**src/rtl/pixel_unpacker.sv**
```systemverilog
// rtl/pixel_unpacker.sv - unpacks wide pixel FIFO words into one 24-bit RGB pixel per accepted cycle
module pixel_unpacker #(
  parameter int PIXEL_FIFO_DATA_WIDTH = 256,
  parameter int LANES = PIXEL_FIFO_DATA_WIDTH / 32
) (
  input  logic                             clk_i,
  input  logic                             rst_i,
  input  logic                             enable_i,
  input  logic                             flush_i,
  input  logic                             pixfifo_empty_i,
  output logic                             pixfifo_req_o,
  input  logic [PIXEL_FIFO_DATA_WIDTH-1:0] pixfifo_word_i,
  output logic                             pix_valid_o,
  input  logic                             pix_ready_i,
  output logic [23:0]                      pix_rgb_o,
  output logic [$clog2(LANES)-1:0]         pix_lane_o,
  output logic [15:0]                      underflow_cnt_o
);

  localparam int LW = $clog2(LANES);
  localparam logic [LW-1:0] LAST_LANE = LW'(LANES - 1);

  typedef enum logic {IDLE, RUN} state_e;

  state_e                   state_q, state_d;
  logic [LANES-1:0][23:0]   cur_q, cur_d, nxt_q, nxt_d;
  logic                     cur_vld_q, cur_vld_d;
  logic                     nxt_vld_q, nxt_vld_d;
  logic                     pend_q, pend_d;
  logic [LW-1:0]            lane_q, lane_d;
  logic [15:0]              ucnt_q, ucnt_d;

  logic [LANES-1:0][23:0]   word_rgb;
  logic [LANES-1:0][7:0]    unused_pad_bits;
  logic                     unused_pad;
  logic [1:0]               occupancy;
  logic                     req;
  logic                     accept;
  logic                     retire;
  logic                     flush_all;

  // Split the incoming word into its RGB lanes; the top byte of each slot is dropped.
  always_comb begin
    for (int k = 0; k < LANES; k++) begin
      word_rgb[k]        = pixfifo_word_i[32*k +: 24];
      unused_pad_bits[k] = pixfifo_word_i[32*k+24 +: 8];
    end
  end

  assign unused_pad = ^unused_pad_bits;

  // Request gating, handshake and flush decode for the current cycle.
  always_comb begin
    occupancy = {1'b0, cur_vld_q} + {1'b0, nxt_vld_q} + {1'b0, pend_q};
    req       = !rst_i && (state_q == RUN) && enable_i && !flush_i &&
                !pixfifo_empty_i && (occupancy < 2'd2);
    accept    = cur_vld_q && pix_ready_i;
    retire    = accept && (lane_q == LAST_LANE);
    // Leaving RUN discards everything exactly like an explicit flush.
    flush_all = flush_i || ((state_q == RUN) && !enable_i);
  end

  // Next-state: retire shifts NXT into CUR first, so returning data lands behind any older word.
  always_comb begin
    state_d   = enable_i ? RUN : IDLE;
    cur_d     = cur_q;
    cur_vld_d = cur_vld_q;
    nxt_d     = nxt_q;
    nxt_vld_d = nxt_vld_q;
    lane_d    = lane_q;
    pend_d    = req;
    ucnt_d    = ucnt_q;

    if (retire) begin
      cur_d     = nxt_q;
      cur_vld_d = nxt_vld_q;
      nxt_vld_d = 1'b0;
      lane_d    = '0;
    end else if (accept) begin
      lane_d = lane_q + 1'b1;
    end

    if (pend_q) begin
      if (!cur_vld_d) begin
        cur_d     = word_rgb;
        cur_vld_d = 1'b1;
      end else begin
        nxt_d     = word_rgb;
        nxt_vld_d = 1'b1;
      end
    end

    if (flush_all) begin
      cur_vld_d = 1'b0;
      nxt_vld_d = 1'b0;
      pend_d    = 1'b0;
      lane_d    = '0;
    end

    if ((state_q == RUN) && pix_ready_i && !cur_vld_q && (ucnt_q != 16'hFFFF)) begin
      ucnt_d = ucnt_q + 16'd1;
    end
  end

  // All state registers, cleared by the synchronous reset.
  always_ff @(posedge clk_i) begin
    if (rst_i) begin
      state_q   <= IDLE;
      cur_q     <= '0;
      nxt_q     <= '0;
      cur_vld_q <= 1'b0;
      nxt_vld_q <= 1'b0;
      pend_q    <= 1'b0;
      lane_q    <= '0;
      ucnt_q    <= '0;
    end else begin
      state_q   <= state_d;
      cur_q     <= cur_d;
      nxt_q     <= nxt_d;
      cur_vld_q <= cur_vld_d;
      nxt_vld_q <= nxt_vld_d;
      pend_q    <= pend_d;
      lane_q    <= lane_d;
      ucnt_q    <= ucnt_d;
    end
  end

  assign pixfifo_req_o   = req;
  assign pix_valid_o     = cur_vld_q;
  assign pix_rgb_o       = cur_q[lane_q];
  assign pix_lane_o      = lane_q;
  assign underflow_cnt_o = ucnt_q;

endmodule
```
**config.mk**
```make
export PLATFORM = ihp-sg13g2
export DESIGN_NAME = pixel_unpacker
export DESIGN_NICKNAME = d
export VERILOG_FILES = /design/src/rtl/pixel_unpacker.sv
export SDC_FILE = /design/constraint.sdc
export NUM_CORES = 1
export LEC_CHECK = 0
export CORE_MARGIN = 20
export CORE_UTILIZATION = 66
export CTS_BUF_LIST = sg13g2_buf_8
export CTS_CLUSTER_SIZE = 6
export DETAILED_ROUTE_END_ITERATION = 8
export DONT_BUFFER_PORTS = 1
export PLACE_DENSITY = 0.95
export SLEW_MARGIN = 20
export SYNTH_ARGS = -nofsm -noshare
export SYNTH_HDL_FRONTEND = slang
export SYNTH_SLANG_ARGS = --single-unit
```
**constraint.sdc**
```tcl
create_clock -name clk_i -period 2.3 [get_ports clk_i]
set_clock_uncertainty 0.1 [all_clocks]
set_input_delay 0 -clock clk_i [delete_from_list [all_inputs] [get_ports clk_i]]
set_output_delay 0 -clock clk_i [all_outputs]
set_load 0.005 [all_outputs]
```
==> results.ini, run 1 <==
[timing]
hold_ws_ns = -0.07513
fmax_ghz = 0.4100
setup_viol = 39
period_needed_ns = 2.439
final-hold-violation-count = 2
period_share_pct = 106.0
fin_ws_ns = -0.1388
fanout_violations = 1
slew_viol_final = 0
slew_headroom_pct = 77.99
max_slew.worst_pin.slew_ns = 0.5518

[setup_path]
crit_type = reg -> reg
path_max_fanout = 8
r2r-end = cur_q[61]
r2r_cells = 8
end_kind = flip-flop
rrSetupSlack_ns = -0.14
endpoint = cur_q[61]
arrival_ns = 2.57
required_ns = 2.43
worst_path_largest_cell_delay_ns = 0.47
path_cells = and3_2, buf_2, buf_4, and2_1, buf_1, a221oi_1, nor3_1, dlygate4sd3_1
cpMaxStageDelayCell = dlygate4sd3_1
critPathLaunch = pix_lane_o[2]
crit_path_start_kind = flip-flop
reg2reg_from = pix_lane_o[2]

[detailed_routing]
routedWlPerCell_um = 57.43
ant_nets = 0
drc = 0
dr.pass1.iters = 6
drt_iter0_markers = 6709
routed_via_density = 9.312
num_vias = 31700
finalWirelength_um = 195500

[grt]
use_metal2_pct = 57.27
use_metal3_pct = 34.06
track_usage_pct = 25.11
grt_start_max_net_pins = 323
grt-busiest-layer = Metal2
grt-ovfl-total = 0
antenna_found_initial = 0
first_global_vias = 26630
globalRoutemetal4Util_pct = 12.06
grt_first_pass_wirelength_um = 234800

[pwr]
switching_share_pct = 19.33
comb_power_share_pct = 4.3
ir_drop_mv = 4.168
seqPwrFrac_pct = 59.9
p_sw_w = 0.003116
p_leak_nw = 984.3
p_int_w = 0.01300
clockPowerShare_pct = 35.8
p_per_area_mw_per_mm2 = 295.7

[floorplan]
die_x_um = 289.1
core_area_mm2 = 0.06109
die_h_um = 289.1
rows = 65
taps = 0
io_pins = 307
die_area_mm2 = 0.08359
floorplan.initialDensity_pct = 67.04

[clocking]
path_clk_slew_ns = 0.04
cts.sinks = 407
clock-root-buffer = buf_8
htreeDepth = 4
cts.path.max_buffers = 3
cts_tree = done
cts_buffers = 85
insertion_delay_ns = 0.37

[yosys]
netlist.area_leader.share_pct = 48.68
yosys_warnings = 1
syn-instance-count = 2262
synth_comb_area_leader = simple AND/OR/NAND/NOR gates
yosys-top-cells-count = 407 x dfrbpq_1, 382 x nor3_1, 213 x a21oi_1
synth-seq-cells = 407
synth_xor_area_share_pct = 0.1063
synth_sequential_area_ratio_pct = 48.68
yosysUniqueCellTypes = 35
synth.mux.area_fraction_pct = 5.971
yosys-top-cells-area = dfrbpq_1 49%, nor3_1 8.5%, a221oi_1 6.8%
synth_flop_cell = dfrbpq_1
yosysMostFrequentCell = dfrbpq_1
synth-simple-area-share_pct = 20.18
syn_avg_cell_area_um2 = 18.11
yosysTopAreaCell = dfrbpq_1
syn_area_mm2 = 0.04096
synth_compound_area_share_pct = 16.08

[finish]
drive_gt1_share_pct = 5.934
utilization_pct = 89.25
final_area_mm2 = 0.05452
diodes = 0
final_net_count = 3655
instances_no_fill = 3404
area_delta_synth_final_pct = 33.12

[placement]
post-dp-hpwl_um = 83680
place_congestion = 0.5909
dpl_cell_area_mm2 = 0.04346
dp_cells = 2764
io_buffer_count = 0

[status]
violations = hold timing, fanout limit, setup timing
status = finished, violations left

[flow_run]
maxCapViolCount = 0

[hold_path]
worstHoldPathType = in -> reg

layout by cell type (no fill, tap or decap), types with 64 or more instances in the layout:
master / instances
a21oi_1: 212
a221oi_1: 193
and3_1: 181
buf_1: 357
buf_2: 64
buf_8: 103
dfrbpq_1: 404
dlygate4sd3_1: 517
nand3_1: 199
nor3_1: 381
o21ai_1: 195
tiehi: 407
state kept, by name, summed over array words and instances, names as in the netlist:
signal	flops
pix_lane_o	3
state_q	1
nxt_vld_q	1
underflow_cnt_o	16
pix_valid_o	1
nxt_q	192
cur_q	192
pend_q	1
layer usage:
layer   wire, um  vias up
Metal1         -    10810
Metal2     64010    14060
Metal3     70810     5774
Metal4     54490     1055
Metal5      6181        -
power by group through the flow:
stage          Clock (W)  Sequential (W)  Combinational, W
2_1_floorplan          0         0.00973          0.000222
3_3_place_gp           0         0.00975          0.000185
3_5_place_dp           0         0.00975          0.000193
4_1_cts          0.00513         0.00966          0.000524
5_1_grt          0.00578         0.00966          0.000692
6_report         0.00576         0.00966          0.000694
critical path: cells and delay by family (launching register included):
family | cells | cell delay [ns]
buffers and inverters | 4 | 1.06
flip-flops | 1 | 0.27
AO/OA/AOI/OAI | 1 | 0.21
AND/OR/NAND/NOR | 3 | 0.65
timing repair:
item                       in CTS  in global routing
hold endpoints to repair      407                  0
hold buffers                  519                  0
setup buffers                   0                  9
setup endpoints to repair       0                384
gates resized for setup         0                 58
kinds of logic (layout without fill, tap and decap cells):
logic type / Yosys count / in the layout
xor+xnor: 3 / 3
other cells: 1 / 407
compound gates: 607 / 607
simple gates: 830 / 830
buf+inv: 332 / 1068
flops: 407 / 407
mux: 82 / 82
through the flow:
step	power (W)	TNS (ns)	setup slack [ns]
3_5_place_dp	0.009945	0	0.3520
2_1_floorplan	0.009956	0	0.9798
5_1_grt	0.01613	-0.8534	-0.08644
3_3_place_gp	0.009935	0	0.3958
4_1_cts	0.01532	0	0.005800
6_report	0.01612	-1.534	-0.1388
worst min path at each step:
stage                    startpoint             to  slack, ns  cells after the start
finish                        rst_i      cur_q[66]      -0.08                      1
global route                  rst_i      cur_q[66]      0.002                      1
CTS                 pixfifo_empty_i  pixfifo_req_o       0.02                      2
detailed placement  pixfifo_empty_i         pend_q      -0.04                      1
global placement    pixfifo_empty_i         pend_q      -0.04                      1
floorplan           pixfifo_empty_i  pixfifo_req_o      -0.07                      1
cell type report:
type / count / area, um^2
clock inverters: 1 / 5.443
flip-flops and latches: 407 / 19940
multi-input cells: 1522 / 17360
inverters: 18 / 101.6
repair buffers: 952 / 11870
tie cells: 407 / 2954
clock buffers: 97 / 2288
fillers: 1322 / 6566
Note: power is estimated with default switching activity, not from simulation.
==> inputs of run 2 (changes only) <==
ABC_CLOCK_PERIOD_IN_PS = 2170   (was default)
CORE_UTILIZATION = 58   (was 66)
PLACE_DENSITY = 0.92   (was 0.95)
clock period = 2.17 ns   (was 2.3 ns; I/O delays follow)
==> run 2 against run 1 <==
Effect of this change: maximum frequency rose by 7.3%; clock power rose by 3.6%; die area is 12% higher; sequential power up 6%; final cell count down 0.56%; register-to-register slack improved by 0.04 ns; non-clock buffer count decreased by 19; combinational power about the same; total power grew 4.8%; core utilization down 10 points; setup slack gained 0.036 ns; largest cell class unchanged; the run still ends with hold timing, fanout limit, setup timing unresolved; critical path depth up 1.
==> results.ini, run 2 (synthesis results as in run 1) <==
[timing]
slew_headroom_pct = 76.54  ; -1.4 points
fmax_ghz = 0.4400  ; +7.3%
period_needed_ns = 2.273  ; -0.1659 ns
period_share_pct = 104.7  ; -1.3 points
final-hold-violation-count = 1  ; -1
max_slew.worst_pin.slew_ns = 0.5882  ; +0.03636 ns
fanout_violations = 1  ; unchanged
fin_ws_ns = -0.1029  ; +0.03588 ns
fin_tns_setup_ns = -0.4859  ; +1.048 ns
hold_ws_ns = -0.1089  ; -0.03377 ns
slew_viol_final = 0  ; unchanged
setup_viol = 19  ; -51%

[detailed_routing]
dr.pass1.iters = 8  ; +2
ant_nets = 0  ; unchanged
routedWlPerCell_um = 51.54  ; -10%
drt_iter0_markers = 5822  ; -13%
drc = 0  ; unchanged
num_vias = 29680  ; -6.4%
routed_via_density = 8.769  ; -5.8%
finalWirelength_um = 174500  ; -11%

[setup_path]
required_ns = 2.30  ; -0.13 ns
crit_path_start_kind = flip-flop
worst_path_largest_cell_delay_ns = 0.48  ; about the same
crit_top_cell = buf_2
r2r_cells = 9  ; +1
reg2reg_from = pix_lane_o[0]
end_kind = flip-flop
critPathTopFamily = buffers and inverters
cpMaxStageDelayCell = dlygate4sd3_1
path_cells = and2_2, buf_4, buf_1, buf_2, buf_2, and3_1, a221oi_1, nor3_1, dlygate4sd3_1
critPathLaunch = pix_lane_o[0]
worst-path-buf-inv = 5  ; +1
path_max_fanout = 8  ; unchanged
crit_type = reg -> reg
arrival_ns = 2.40  ; -0.17 ns
cp.depth = 9  ; +1

[floorplan]
rows = 69  ; +6.2%
die_x_um = 305.7  ; +5.8%
die_area_mm2 = 0.09348  ; +12%
floorplan.initialDensity_pct = 59.16  ; -7.9 points
taps = 0  ; unchanged
io_pins = 307  ; unchanged
die_h_um = 305.7  ; +5.8%
core_area_mm2 = 0.06923  ; +13%

[finish]
area_delta_synth_final_pct = 33.22  ; about the same
drive_gt1_share_pct = 7.179  ; +1.2 points
layout_commonest_cell = dlygate4sd3_1
diodes = 0  ; unchanged
final_area_mm2 = 0.05456  ; about the same
utilization_pct = 78.81  ; -10 points
final_net_count = 3636  ; -0.52%
final_cell_mix = 526 x dlygate4sd3_1, 407 x tiehi, 403 x dfrbpq_1

[hold_path]
min_from = rst_i
worstHoldPathType = in -> reg
hold_depth = 1  ; unchanged

[clocking]
cts.sinks = 407  ; unchanged
clock-root-buffer = buf_8
insertion_delay_ns = 0.38  ; about the same
cts.path.max_buffers = 3  ; unchanged
htreeDepth = 4  ; unchanged
cts_buffers = 85  ; unchanged
cts_tree = done
path_clk_slew_ns = 0.04  ; about the same

[placement]
place_congestion = 0.5675  ; -4.0%
dpl_cell_area_mm2 = 0.04335  ; -0.25%
io_buffer_count = 0  ; unchanged
post-dp-hpwl_um = 82350  ; -1.6%

[pwr]
p_leak_nw = 1470  ; +49%
ir_drop_mv = 6.301  ; +51%
p_per_area_mw_per_mm2 = 309.7  ; +4.8%
power_w = 0.01690  ; +4.8%

[status]
status = finished, violations left
violations = hold timing, fanout limit, setup timing

[grt]
grt_start_max_net_pins = 332  ; +2.8%
first_global_vias = 25530  ; -4.1%
grt_first_pass_wirelength_um = 217300  ; -7.5%
antenna_found_initial = 0  ; unchanged
grt-ovfl-total = 0  ; unchanged
track_usage_pct = 20.45  ; -4.7 points

[flow_run]
maxCapViolCount = 0  ; unchanged

## run 2: timing repair
| action | 4_1_cts | 5_1_grt |
|---|---|---|
| setup buffers | 0 | 2 |
| resized for setup | 0 | 97 |
| setup endpoints to repair | 0 | 311 |
| hold endpoints to repair | 408 | 0 |
| hold buffers | 528 | 0 |
## run 2: worst paths after layout
check | end | slack, ns
worst min-delay path | cur_q[132] | -0.11
worst max register to register | cur_q[122] | -0.10
worst min register to register | cur_q[22] | 0.29
worst max-delay path | cur_q[122] | -0.10
## run 2: power by group
group | internal (W) | total (W) | switching [W]
Sequential | 0.0102 | 0.0102 | 0.0000381
Clock | 0.00328 | 0.00597 | 0.00269
Combinational | 0.000288 | 0.000691 | 0.000403
## run 2: layout make-up
type	count	area (um^2)
tie cells	407	2954
repair buffers	933	11910
flip-flops and latches	407	19950
fillers	2067	14670
clock inverters	1	5.443
multi-input cells	1522	17360
inverters	18	99.79
clock buffers	97	2288
## run 2: stage by stage
step                      instances  hold slack, ns  setup slack [ns]
final                          3385         -0.1089           -0.1029
after global routing           3385        0.001616          -0.09760
after CTS                      3372         0.03150           0.01494
after detailed placement       2746        -0.02895            0.3891
after global placement         2746        -0.03162            0.4650
after floorplan                2668        -0.07122            0.8498
## run 2: metal layers
metal   GRT usage, %  routed length, um
Metal4         7.690              43660
Metal5        0.2524               3729
Metal2         48.61              62460
Metal3         28.22              64610
==> inputs of run 3 (changes only) <==
SKIP_LAST_GASP = 1   (was default)
==> run 3 against run 2 <==
Effect of this change: the run still ends with hold timing, fanout limit, setup timing unresolved; cell area about the same; via count up 0.36%; combinational power up 0.7%; clock power about the same; core utilization about the same; highest routed layer unchanged.
==> results.ini, run 3 (synthesis results as in run 1) <==
[flow_run]
maxCapViolCount = 0  ; unchanged

[finish]
area_delta_synth_final_pct = 33.21  ; about the same
utilization_pct = 78.81  ; about the same
drive_gt1_share_pct = 7.149  ; -0.030 points
final_net_count = 3636  ; unchanged
layout_commonest_cell = dlygate4sd3_1
diodes = 0  ; unchanged
final_cell_mix = 526 x dlygate4sd3_1, 407 x tiehi, 403 x dfrbpq_1

[placement]
io_buffer_count = 0  ; unchanged
post-dp-hpwl_um = 82350  ; unchanged
place_congestion = 0.5675  ; unchanged

[clocking]
cts.sinks = 407  ; unchanged
cts.path.max_buffers = 3  ; unchanged
htreeDepth = 4  ; unchanged
cts_buffers = 85  ; unchanged
cts_tree = done
insertion_delay_ns = 0.37  ; about the same
clock-root-buffer = buf_8
path_clk_slew_ns = 0.04  ; about the same

[status]
status = finished, violations left
violations = hold timing, fanout limit, setup timing

[setup_path]
required_ns = 2.31  ; about the same
path_max_fanout = 8  ; unchanged
arrival_ns = 2.42  ; +0.02 ns
crit_type = reg -> reg
end_kind = flip-flop
crit_path_start_kind = flip-flop

[grt]
grt_start_max_net_pins = 332  ; unchanged
track_usage_pct = 20.45  ; unchanged
first_global_vias = 25530  ; unchanged
grt_first_pass_wirelength_um = 217300  ; unchanged
grt-ovfl-total = 0  ; unchanged
antenna_found_initial = 0  ; unchanged

[pwr]
p_leak_nw = 1463  ; -0.46%
comb_power_share_pct = 4.1  ; about the same
seqPwrFrac_pct = 60.6  ; about the same
clockPowerShare_pct = 35.3  ; about the same
p_per_area_mw_per_mm2 = 309.9  ; about the same
ir_drop_mv = 7.401  ; +17%
p_sw_w = 0.003134  ; +0.27%
p_int_w = 0.01377  ; about the same
switching_share_pct = 18.54  ; +0.040 points

[timing]
period_share_pct = 105.3  ; +0.54 points
grt_setup_unrepaired = yes
max_slew.worst_pin.slew_ns = 0.4983  ; -0.08984 ns
fmax_ghz = 0.4377  ; -0.52%
final-hold-violation-count = 1  ; unchanged
fin_tns_setup_ns = -0.7884  ; -0.3025 ns
fanout_violations = 1  ; unchanged
fin_ws_ns = -0.1147  ; -0.01177 ns
hold_ws_ns = -0.04675  ; +0.06215 ns
setup_viol = 26  ; +7
period_needed_ns = 2.285  ; +0.01177 ns
slew_viol_final = 0  ; unchanged
slew_headroom_pct = 80.13  ; +3.6 points

[floorplan]
core_area_mm2 = 0.06923  ; unchanged
floorplan.initialDensity_pct = 59.16  ; unchanged
die_x_um = 305.7  ; unchanged
io_pins = 307  ; unchanged
die_h_um = 305.7  ; unchanged
die_area_mm2 = 0.09348  ; unchanged
rows = 69  ; unchanged
taps = 0  ; unchanged

[detailed_routing]
drc = 0  ; unchanged
dr.pass1.iters = 8  ; unchanged
num_vias = 29790  ; +0.36%
ant_nets = 0  ; unchanged
finalWirelength_um = 177000  ; +1.4%
drt_iter0_markers = 5895  ; +1.3%
routed_via_density = 8.800  ; +0.36%
routedWlPerCell_um = 52.28  ; +1.4%

[hold_path]
worstHoldPathType = in -> reg

[run 3: what timing repair did]
item | CTS | global route
hold endpoints to repair | 408 | 0
setup endpoints to repair | 0 | 311
resized for setup | 0 | 96
hold buffers | 528 | 0
setup buffers | 0 | 2
[run 3: power by group through the flow]
stage	Combinational [W]	Clock [W]	Sequential, W
floorplan	0.000235	0	0.0103
global placement	0.000195	0	0.0103
detailed placement	0.000202	0	0.0103
CTS	0.000551	0.00539	0.0102
global route	0.000706	0.00606	0.0102
finish	0.000696	0.00597	0.0102
[run 3: metrics by stage]
step                      total power (W)  cell area [um^2]  cells  hold slack (ns)  setup slack [ns]
final                             0.01691             54560   3385         -0.04675           -0.1147
after global routing              0.01700             54560   3385          0.01376           -0.1042
after global placement            0.01053             43350   2746         -0.03162            0.4650
after floorplan                   0.01055             43900   2668         -0.07122            0.8498
after detailed placement          0.01054             43350   2746         -0.02895            0.3891
after CTS                         0.01618             54270   3372          0.03150           0.01494
[run 3: layout make-up]
class,count,area (um^2)
clock buffer,97,2288
clock inverter,1,5.443
fill,2106,14670
inverter,18,99.79
multi-input combinational,1522,17360
sequential,407,19950
tie,407,2954
timing repair buffer,933,11900
[run 3: metal layers]
metal / routed length (um) / track usage [%] / part of all wire [%] / vias up
Metal5: 4062 / 0.2524 / 2.3 / -
Metal4: 45910 / 7.690 / 26 / 703
Metal3: 64500 / 28.22 / 36 / 4871
Metal2: 62500 / 48.61 / 35 / 13440
Metal1: - / - / - / 10780
[run 3: worst paths after layout]
path / start / end / slack (ns) / cells past startpoint
hold / removal: rst_i / cur_q[132] / -0.05 / 1
hold reg to reg: nxt_q[22] / cur_q[22] / 0.29 / 3
setup reg to reg: pix_lane_o[0] / cur_q[122] / -0.11 / 8
setup / recovery: pix_lane_o[0] / cur_q[122] / -0.11 / 8
[run 3: worst max-delay path, cell delays in order (launching register included)]
cell	delay, ns
dfrbpq_2	0.27
nor2b_2	0.18
a21o_2	0.23
buf_8	0.14
buf_4	0.13
buf_1	0.20
a221oi_1	0.18
nor3_1	0.21
dlygate4sd3_1	0.50
